==> src/rtl/bcd2bin.sv <==
// Digit-serial signed BCD (sign + 4 digits) to 11-bit two's-complement converter.
// Optional range/digit checking is built when BCD2BIN_ERRCHK_EN is defined.
module bcd2bin (
  input  logic        i_clk,
  input  logic        i_rstn,
  input  logic [16:0] i_bcd,
  input  logic        i_bcd_vld,
  output logic        o_bcd_rdy,
  output logic [10:0] o_bin,
  output logic        o_bin_vld,
  output logic        o_bin_err
);

  typedef enum logic [1:0] {StIdle, StConv, StOut} state_e;

  state_e      r_state;
  logic [16:0] r_bcd;
  logic [14:0] r_acc;
  logic [1:0]  r_idx;
  logic [10:0] r_bin;
  logic        r_bin_vld;

  logic [3:0]  w_digit;
  logic [14:0] w_acc_nxt;
  logic [10:0] w_mag;
  logic [10:0] w_res;

  always_comb begin
    w_digit = 4'd0;
    unique case (r_idx)
      2'd3: w_digit = r_bcd[15:12];
      2'd2: w_digit = r_bcd[11:8];
      2'd1: w_digit = r_bcd[7:4];
      2'd0: w_digit = r_bcd[3:0];
      default: w_digit = 4'd0;
    endcase
  end

  // acc*10 via shifts; 15 bits holds the all-0xF worst case without wrapping
  assign w_acc_nxt = (r_acc << 3) + (r_acc << 1) + {11'd0, w_digit};
  assign w_mag     = {1'b0, r_acc[9:0]};
  assign w_res     = r_bcd[16] ? (11'd0 - w_mag) : w_mag;

`ifdef BCD2BIN_ERRCHK_EN
  logic r_dig_err;
  logic r_bin_err;
  logic w_dig_bad;

  assign w_dig_bad = (i_bcd[15:12] > 4'd9) || (i_bcd[11:8] > 4'd9) ||
                     (i_bcd[7:4] > 4'd9) || (i_bcd[3:0] > 4'd9);
`endif

  always_ff @(posedge i_clk) begin
    if (!i_rstn) begin
      r_state   <= StIdle;
      r_bcd     <= '0;
      r_acc     <= '0;
      r_idx     <= '0;
      r_bin     <= '0;
      r_bin_vld <= 1'b0;
`ifdef BCD2BIN_ERRCHK_EN
      r_dig_err <= 1'b0;
      r_bin_err <= 1'b0;
`endif
    end else begin
      r_bin_vld <= 1'b0;
`ifdef BCD2BIN_ERRCHK_EN
      r_bin_err <= 1'b0;
`endif
      case (r_state)
        StIdle: begin
          if (i_bcd_vld) begin
            r_bcd   <= i_bcd;
            r_acc   <= '0;
            r_idx   <= 2'd3;
            r_state <= StConv;
`ifdef BCD2BIN_ERRCHK_EN
            r_dig_err <= w_dig_bad;
`endif
          end
        end
        StConv: begin
          r_acc <= w_acc_nxt;
          r_idx <= r_idx - 2'd1;
          if (r_idx == 2'd0) r_state <= StOut;
        end
        StOut: begin
          r_bin_vld <= 1'b1;
          r_state   <= StIdle;
`ifdef BCD2BIN_ERRCHK_EN
          if (r_dig_err || (r_acc > 15'd1023)) begin
            r_bin     <= '0;
            r_bin_err <= 1'b1;
          end else begin
            r_bin <= w_res;
          end
`else
          r_bin <= w_res;
`endif
        end
        default: r_state <= StIdle;
      endcase
    end
  end

  assign o_bcd_rdy = (r_state == StIdle);
  assign o_bin     = r_bin;
  assign o_bin_vld = r_bin_vld;
`ifdef BCD2BIN_ERRCHK_EN
  assign o_bin_err = r_bin_err;
`else
  assign o_bin_err = 1'b0;
`endif

endmodule

==> config.mk <==
export PLATFORM = ihp-sg13g2
export DESIGN_NAME = bcd2bin
export DESIGN_NICKNAME = d
export VERILOG_FILES = /design/src/rtl/bcd2bin.sv
export SDC_FILE = /design/constraint.sdc
export NUM_CORES = 1
export LEC_CHECK = 0
export ABC_AREA = 1
export BUFFER_PORTS_ARGS = -buffer_cell sg13g2_buf_2
export CORE_ASPECT_RATIO = 0.8
export CORE_MARGIN = 20
export CORE_UTILIZATION = 35
export DETAILED_ROUTE_END_ITERATION = 8
export SLEW_MARGIN = 30
export SYNTH_ARGS = -nofsm -noshare
export SYNTH_HDL_FRONTEND = slang
export SYNTH_SLANG_ARGS = --single-unit
==> constraint.sdc <==
create_clock -name i_clk -period 2.3 [get_ports i_clk]
set_input_delay 0.115 -clock i_clk [delete_from_list [all_inputs] [get_ports i_clk]]
set_output_delay 0.115 -clock i_clk [all_outputs]
set_load 0.05 [all_outputs]
==> results.md, run 1 <==
* Status: completed
* # rows at 26
* DIE WIDTH at 166 um
* Cell-internal power at 1270 uW
* Setup bufs post-CTS at 0
* Clock transition at the registers of the reported paths at 0.05 ns
* CP peak stage delay at 0.21 ns
* Gate Count Post-Synth at 315
* First-pass detailed-route iteration total at 4
* Worst path cell trace: buf_1, nor2_2, nand2_1, nand2_1, nor2_2, nor2_2, nand3_1, o21ai_1, nand2_2, nand2_2, nand3_1, nand2_2, nand3_1, nand3_1, nand3_1, a21oi_1
* Hold Buf Count CTS at 0
* Fmax at 540 MHz
* DP Area at 0.00503 mm2
* Fin. Hold Viols at 0
* Slowest-stage cell, CP: dfrbpq_1
* Worst Path Required at 2.41 ns
* Switching fraction of total power at 20.1%
* Synth warn at 1
* Max-fanout violation count at 0
* Final HPWL DP at 6.51 mm
* Lkg Pwr at 0.465 uW
* Most common cell after layout, fill and taps aside: inv_1
* Tap Count at 0
* Sequential share of power at 68.3%
* CTS sink cnt at 43
* Final Util at 41.8%
* Area Overhead vs Synth at 15.9%
* Reg2reg setup slack at 0.45 ns
* CP Capture Type: register
* Fraction of layout cells with a size suffix above 1 at 12.7%
* Yosys cell types at 24
* Syn_area_per_cell at 14.2 um2
* Via count at 2127
* H-Tree Depth at 3
* Design area at 0.00519 mm2
* Cell Area, Synth at 0.00448 mm2
* Port-buffer cells at 32
* CP Data Arrival Time at 1.96 ns
* Cell taking the most area after synthesis: dfrbpq_1
* Power Density at 307 mW/mm2
* Die area at 0.0235 mm2
* Max VDD drop at 0.00267 V
* Fin crit period at 1.85 ns
* Worst-Margin Slew at 0.365 ns
* Yosys reg bits at 43
* # resized after CTS at 0
* Clock power frac at 20.4%
* RSZ-0062 raised after global routing: false
* Initial antenna violation count at 0
* Number of global-route vias before repair at 2283
* Global-route wire length before repair at 13.4 mm
* Ports at 34
* CP delay by family, top: simple AND/OR/NAND/NOR gates
* Final period util at 80.5%
* Global Route Usage Sum at 5.08%
* Critical path class: reg2reg
* Rel. slew slack at 85.5%
* Layout Skew at 0.00710 ns
* Top-area cell type share of the netlist area at 47.1%
* Largest net degree at the start of global routing at 9
* Most frequent CP cell: nand3_1
* Total power at 1590 uW
* Synth area leaders: dfrbpq_1, a21oi_1, nand2_1, o21ai_1, inv_1
* Initial Util at 36.1%
* Setup TNS at 0 ns
* Slew Viols, Final at 0
* Avg Vias per Cell at 5.28
* Die H at 141 um
* Logic pwr share at 11.3%
* Most frequent cells in the layout: inv_1, nand2_1, a21oi_1, dfrbpq_1, tiehi
* DRT Wirelength at 8.21 mm
* CTS tree: built
* Post-route ant nets at 0
* Root Buffer: buf_4
* Sequential share of the synthesized area at 47.1%
* Grt total ovfl at 0
* Core Region at 0.0124 mm2
* Max-cap viol count at 0
* Placer Congestion at 0.513
* CP bufs+invs at 1
* Final setup vio count at 0
* Worst min path class: in2reg
* Worst-path fanout max at 6
* Inserted Clock Buffers at 9
* Switch Pwr at 320 uW
* WL per Instance at 20.4 um
* Antenna Cells at 0
* Clock latency on the worst-skew pair at 0.23 ns
* Nets at 420
* Drt initial violations at 135
* DRC viols at 0
* Clk buf depth at 2
* Worst Setup Start Kind: register
[per-layer routing]
layer | global-route usage [%] | share of wire [%] | routed length, um | vias up
Metal1 | - | - | - | 1186
Metal2 | 12.2 | 50 | 4140 | 903
Metal3 | 8.60 | 48 | 3900 | 33
Metal4 | 0 | 1.9 | 155 | 5
Metal5 | 0 | 0.11 | 9 | -
[metrics by stage]
stage          setup WS (ns)  hold slack (ns)  cells
2_1_floorplan          0.803            0.251    357
3_3_place_gp           0.598            0.277    389
3_5_place_dp           0.502            0.279    389
4_1_cts                0.476           0.0547    403
5_1_grt                0.237           0.0517    403
6_report               0.449           0.0665    403
[worst reg2reg max path: cells and delay by family (launching register included)]
family	cells	stage delay, ns
buffers and inverters	1	0.12
and+or+nand+nor	13	1.13
DFF	1	0.21
AOI/OAI and AO/OA	2	0.27
[flip-flops by register name (all words and copies together), names as in the netlist]
register	cells
o_bin	11
o_bin_vld	1
r_bcd	17
r_acc	10
r_state	2
r_idx	2
[area by class of cell]
class,count,area [um2]
Sequential cell,43,2110
Inverter,46,250
Clock inverter,5,27.2
Tie cell,44,319
Fill cell,804,7220
Multi-Input combinational cell,209,1960
Timing Repair Buffer,47,399
Clock buffer,9,131
[cell usage after synthesis]
| cell | n |
|---|---|
| buf_1 | 12 |
| nor3_1 | 2 |
| inv_1 | 46 |
| nand3_1 | 16 |
| nand3b_1 | 1 |
| tielo | 1 |
| nand2_1 | 47 |
| o21ai_1 | 33 |
| xnor2_1 | 12 |
| tiehi | 1 |
| a21oi_1 | 46 |
| nand2_2 | 5 |
| dfrbpq_1 | 43 |
| nor2_2 | 4 |
| xor2_1 | 9 |
| buf_8 | 2 |
| nand2b_2 | 1 |
| a22oi_1 | 11 |
| nor2b_1 | 1 |
| buf_4 | 1 |
| a221oi_1 | 1 |
| nor2_1 | 15 |
| nand2b_1 | 3 |
| a21o_1 | 2 |
[power by group through the flow]
stage | Clock [uW] | Sequential [uW] | Combinational, uW
after floorplan | 0 | 1110 | 123
after global placement | 0 | 1100 | 175
after detailed placement | 0 | 1100 | 179
after CTS | 338 | 1090 | 180
after global routing | 366 | 1090 | 203
final | 325 | 1090 | 180
[kinds of logic (layout without fill, tap and decap cells)]
family	Yosys count	after routing	share of synthesized area, %
other	2	44	0.324
DFF	43	43	47.1
and+or+nand+nor	95	95	17.3
buffers and inverters	61	107	8.92
AOI/OAI and AO/OA	93	93	19.6
xor gates and xnor gates	21	21	6.81
[path summary, 6_finish.rpt]
check / end / startpoint / depth (start not counted)
worst max-delay path: r_acc[9] / r_idx[1] / 16
worst min-delay path: r_bcd[10] / i_rstn / 3
worst max register to register: r_acc[9] / r_idx[1] / 16
worst min register to register: r_bcd[0] / r_bcd[0] / 2
No activity file was read; power rests on OpenSTA's default activity.
==> inputs of run 2 (changes only) <==
==> constraint.sdc (replaced) <==
create_clock -name i_clk -period 1.9 [get_ports i_clk]
set_input_delay 0.095 -clock i_clk [delete_from_list [all_inputs] [get_ports i_clk]]
set_output_delay 0.095 -clock i_clk [all_outputs]
set_load 0.05 [all_outputs]
==> run 2 against run 1 <==
Against the previous run:
- clock skew fell by 0.0021 ns
- via count up 2.5%
- cell count unchanged
- worst setup slack got worse by 0.27 ns
- die area did not move
- first-iteration DRC count down 37%
- maximum frequency up 7.8%
- critical path type unchanged
- combinational power up 20%
- count of clock-buffer cells in the layout is the same
- clock power is 22% higher
- sequential power increased by 21%
==> results.md, run 2 (same netlist as run 1, synthesis figures left out) <==
* Hold EP: r_bcd[11]
* Final period util at 90.4%
* Post-route Metal2 wirelength at 3.99 mm
* Most frequent cells in the layout: inv_1, nand2_1, a21oi_1, tiehi, dfrbpq_1
* Avg Vias per Cell at 5.41
* Worst hold path startpoint: i_rstn
* Port-buffer cells at 32
* Root Buffer: buf_4
* Layout Skew at 0.00501 ns
* Status: completed
* Worst flop-to-flop path startpoint: r_idx[1]
* H-Tree Depth at 3
* Max-cap viol count at 0
* Critical path class: reg2reg
* Die area at 0.0235 mm2
* Final non-filler cell total at 403
* Clk buf depth at 2
* First-pass detailed-route iteration total at 4
* Post-route ant nets at 0
* Clock power frac at 20.5%
* Top reg by flops: r_bcd
* Tap Count at 0
* WL per Instance at 19.9 um
* Fraction of layout cells with a size suffix above 1 at 13.6%
* Fin crit period at 1.72 ns
* Final setup vio count at 0
* Global Route Usage Sum at 4.83%
* CTS tree: built
* Rel. slew slack at 85.4%
* Nets at 420
* DIE WIDTH at 166 um
* Design area at 0.00520 mm2
* Antenna Cells at 0
* Worst min path class: in2reg
* Drt initial violations at 85
* Worst-Margin Slew at 0.366 ns
* WL Metal4 at 79 um
* Core Region at 0.0124 mm2
* Setup bufs post-CTS at 0
* Max-fanout violation count at 0
* Reg2Reg Depth at 15
* Clock latency on the worst-skew pair at 0.23 ns
* Placer Congestion at 0.515
* RSZ-0062 raised after global routing: false
* WL Metal3 at 3.94 mm
* Final Util at 41.9%
* Reg2reg setup slack at 0.18 ns
* Inserted Clock Buffers at 9
* # rows at 26
* Sequential share of power at 68.3%
* Initial antenna violation count at 0
* Switching fraction of total power at 20.1%
* Most common cell after layout, fill and taps aside: inv_1
* Area Overhead vs Synth at 16.1%
* Number of global-route vias before repair at 2226
* Initial Util at 36.1%
* DP Area at 0.00503 mm2
* Cell-internal power at 1540 uW
* DRT Wirelength at 8.01 mm
* Global-route wire length before repair at 12.9 mm
* CP Data Arrival Time at 1.82 ns
* Ports at 34
* Worst Path Required at 2.01 ns
* CTS sink cnt at 43
* Final HPWL DP at 6.28 mm
* Via count at 2180
* Power Density at 372 mW/mm2
* # resized after CTS at 0
* Pre-CTS WS at 0.171 ns
* Switch Pwr at 389 uW
* Die H at 141 um
* DRC viols at 0
* Setup TNS at 0 ns
* # placed instances at 389
* Number of flip-flops under the largest register name at 17
* Lkg Pwr at 0.466 uW
* Fmax at 582 MHz
* Final worst slack at 0.183 ns
* CP Capture Type: register
* Fin. Hold Viols at 0
* Grt total ovfl at 0
* Reg2reg end: r_acc[9]
* Hold Path Cell Cnt at 3
* Logic pwr share at 11.2%
* Worst-path fanout max at 8
* Slew Viols, Final at 0
* Hold Buf Count CTS at 0
* Largest net degree at the start of global routing at 9
* Max VDD drop at 0.00505 V
* Clock transition at the registers of the reported paths at 0.05 ns
* Worst Setup Start Kind: register
==> run 2: cell types whose count changed in the layout (fill, tap and decap cells not counted) <==
cell      change
buf_1         -1
buf_2         +1
inv_1         -1
inv_2         +1
dfrbpq_2      +2
dfrbpq_1      -2
==> run 2: worst max path at each step <==
stage               endpoint     start  cells after the start
floorplan           r_acc[8]  r_idx[0]                     16
global placement    r_acc[8]  r_idx[1]                     16
detailed placement  r_acc[8]  r_idx[1]                     16
CTS                 r_acc[9]  r_idx[1]                     15
global route        r_acc[9]  r_idx[1]                     15
finish              r_acc[9]  r_idx[1]                     15
==> run 2: through the flow <==
step           power (uW)  hold WS, ns
5_1_grt              2010       0.0524
3_3_place_gp         1540        0.281
3_5_place_dp         1550        0.287
6_report             1930       0.0626
2_1_floorplan        1490        0.231
4_1_cts              1950       0.0501
==> run 2: cell type report <==
| cell class | instances | area (um2) |
|---|---|---|
| repair buffers | 47 | 401 |
| clock buffers | 9 | 131 |
| tie cells | 44 | 319 |
| fillers | 789 | 7210 |
| inverters | 46 | 252 |
| clock inverters | 5 | 27.2 |
| flip-flops and latches | 43 | 2110 |
| multi-input cells | 209 | 1960 |
==> run 2: critical path, cell delays in order (launching register included) <==
cell and delay, ns:
dfrbpq_2 0.23, buf_1 0.13, nand3_1 0.10, nand2_1 0.06
nor2_2 0.05, nor2_2 0.06, nand3_1 0.13, o21ai_1 0.20
nand2_2 0.08, nand2_2 0.05, nand3_1 0.09, nand2_2 0.07
nand3_1 0.10, nand3_1 0.06, nand3_1 0.09, a21oi_1 0.07
==> run 2: power groups by stage <==
stage | logic, uW | registers (uW) | clock network [uW]
floorplan | 149 | 1340 | 0
CTS | 213 | 1320 | 413
detailed placement | 212 | 1340 | 0
global route | 245 | 1320 | 445
finish | 216 | 1320 | 396
global placement | 210 | 1330 | 0
==> run 2: metal layers <==
layer   global-route usage, %  part of all wire (%)
Metal2                   11.3                    50
Metal3                   8.35                    49
Metal5                      0                     0
Metal4                      0                  0.99
==> inputs of run 3 (changes only) <==
--- a/config.mk
+++ b/config.mk
@@ -8,9 +8,9 @@
 export ABC_AREA = 1
 export BUFFER_PORTS_ARGS = -buffer_cell sg13g2_buf_2
 export CORE_ASPECT_RATIO = 0.8
-export CORE_MARGIN = 20
 export CORE_UTILIZATION = 35
 export DETAILED_ROUTE_END_ITERATION = 8
+export GPL_TIMING_DRIVEN = 0
 export SLEW_MARGIN = 30
 export SYNTH_ARGS = -nofsm -noshare
 export SYNTH_HDL_FRONTEND = slang
==> run 3 against run 2 <==
Against the previous run:
- non-clock buffer count rose by 13
- register-to-register slack got worse by 0.05 ns
- clock skew barely moved
- utilization rose by 1.2 points
- via count rose by 0.96%
- power rose by 0.97%
- die area fell by 6.4%
- sequential share of layout area fell by 1.0 points
- sequential power barely moved
- count of clock-buffer cells in the layout did not move
- maximum frequency fell by 2.6%
- worst setup slack got worse by 0.046 ns
==> results.md, run 3 (same netlist as run 1, synthesis figures left out) <==
* Number of flip-flops under the largest register name at 17
* Slew Viols, Final at 0
* RSZ-0062 raised after global routing: false
* Pre-CTS WS at 0.0495 ns
* Rel. slew slack at 89.5%
* CP bufs+invs at 2
* Worst Path Required at 2.00 ns
* Fin. Hold Viols at 0
* Port-buffer cells at 32
* DRC viols at 0
* Clk buf depth at 2
* Largest net degree at the start of global routing at 9
* Most common cell after layout, fill and taps aside: inv_1
* Ports at 34
* Worst Setup Start Kind: register
* Die H at 136 um
* Global-route wire length before repair at 13.5 mm
* Placer Congestion at 0.463
* Clock transition at the registers of the reported paths at 0.05 ns
* Worst min path class: in2reg
* Most frequent CP cell: nand3_1
* Lkg Pwr at 0.453 uW
* # rows at 26
* Most frequent cells in the layout: inv_1, nand2_1, a21oi_1, tiehi, dfrbpq_1
* Initial Util at 36.2%
* Avg Vias per Cell at 5.29
* Clock latency on the worst-skew pair at 0.23 ns
* Status: completed
* Critical path class: reg2reg
* Reg2reg setup slack at 0.14 ns
* Drt initial violations at 76
* Max VDD drop at 0.00797 V
* Setup TNS at 0 ns
* Fmax at 567 MHz
* CTS sink cnt at 43
* CP delay by family, top: simple AND/OR/NAND/NOR gates
* Layout Skew at 0.00517 ns
* Core Region at 0.0124 mm2
* Final HPWL DP at 6.79 mm
* CP Data Arrival Time at 1.86 ns
* Die area at 0.0220 mm2
* CP Capture Type: register
* Fin crit period at 1.76 ns
* Top reg by flops: r_bcd
* Nets at 433
* First-pass detailed-route iteration total at 4
* Filler cells at 804
* Fraction of layout cells with a size suffix above 1 at 13.9%
* Power Density at 366 mW/mm2
* Multi-input gate area at 0.00196 mm2
* Root Buffer: buf_4
* Slowest-stage cell, CP: dfrbpq_2
* Max-cap viol count at 0
* DRT Wirelength at 8.55 mm
* Initial antenna violation count at 0
* Final setup vio count at 0
* Hold Buf Count CTS at 0
* Antenna Cells at 0
* WL per Instance at 20.5 um
* Max-fanout violation count at 0
* Final period util at 92.8%
* Via count at 2201
* Worst-path fanout max at 8
* Area Overhead vs Synth at 19.1%
* Post-route ant nets at 0
* CTS tree: built
* DIE WIDTH at 161 um
* Final worst slack at 0.137 ns
* Worst-Margin Slew at 0.263 ns
* Register area at 0.00211 mm2
* H-Tree Depth at 3
* Worst path cell trace: buf_8, buf_2, nand3_1, nand2_1, nor2_1, o21ai_1, xor2_1, nand2_2, nand2_2, nand3_1, nand2_2, nand3_1, nand3_1, nand3_1, a21oi_1
* Global Route Usage Sum at 5.51%
* Number of global-route vias before repair at 2286
* CP peak stage delay at 0.21 ns
* Inserted Clock Buffers at 9
* Tap Count at 0
* Grt total ovfl at 0
-- run 3: power by group --
group | total, uW | switching (uW) | internal, uW
clock network | 396 | 213 | 182
logic | 240 | 158 | 82.5
registers | 1320 | 24.9 | 1290
total | 1950 | 396 | 1550
-- run 3: final cells by class --
| cell class | instances | share of cell area (%) |
|---|---|---|
| Buffer | 15 | 2.79 |
| Clock buffer | 9 | 2.45 |
| Clock inverter | 5 | 0.511 |
| Inverter | 46 | 4.70 |
| Multi-Input combinational cell | 209 | 36.7 |
| Sequential cell | 43 | 39.6 |
| Tie cell | 44 | 5.99 |
| Timing Repair Buffer | 45 | 7.28 |
-- run 3: metal layers --
metal	vias to the layer above	wire length [um]	track usage (%)
Metal1	1215	-	-
Metal2	954	4400	13.1
Metal3	32	4020	9.36
Metal4	0	131	0
Metal5	-	0	0
-- run 3: final timing paths --
path / from / endpoint / depth (start not counted)
setup / recovery: r_idx[1] / r_acc[9] / 15
hold / removal: i_bcd[13] / r_bcd[13] / 3
setup reg to reg: r_idx[1] / r_acc[9] / 15
hold reg to reg: r_bcd[0] / r_bcd[0] / 2
-- run 3: through the flow --
stage               total power, uW  std cells  util (%)  area, um2  hold WS [ns]
CTS                            1960        414      43.0       5310        0.0528
global route                   2030        416      43.1       5330        0.0470
global placement               1550        389      41.0       5070         0.280
finish                         1950        416      43.1       5330        0.0704
detailed placement             1570        400      41.7       5150         0.282
floorplan                      1490        357         -       4780         0.231
-- run 3: tightest hold or removal path: stages --
cell and delay [ns]:
buf_2 0.06, o21ai_1 0.08, a21oi_1 0.03
-- run 3: what timing repair did --
action	4_1_cts	5_1_grt
resized for setup	0	4
setup buffers	0	2
setup endpoints to repair	0	3
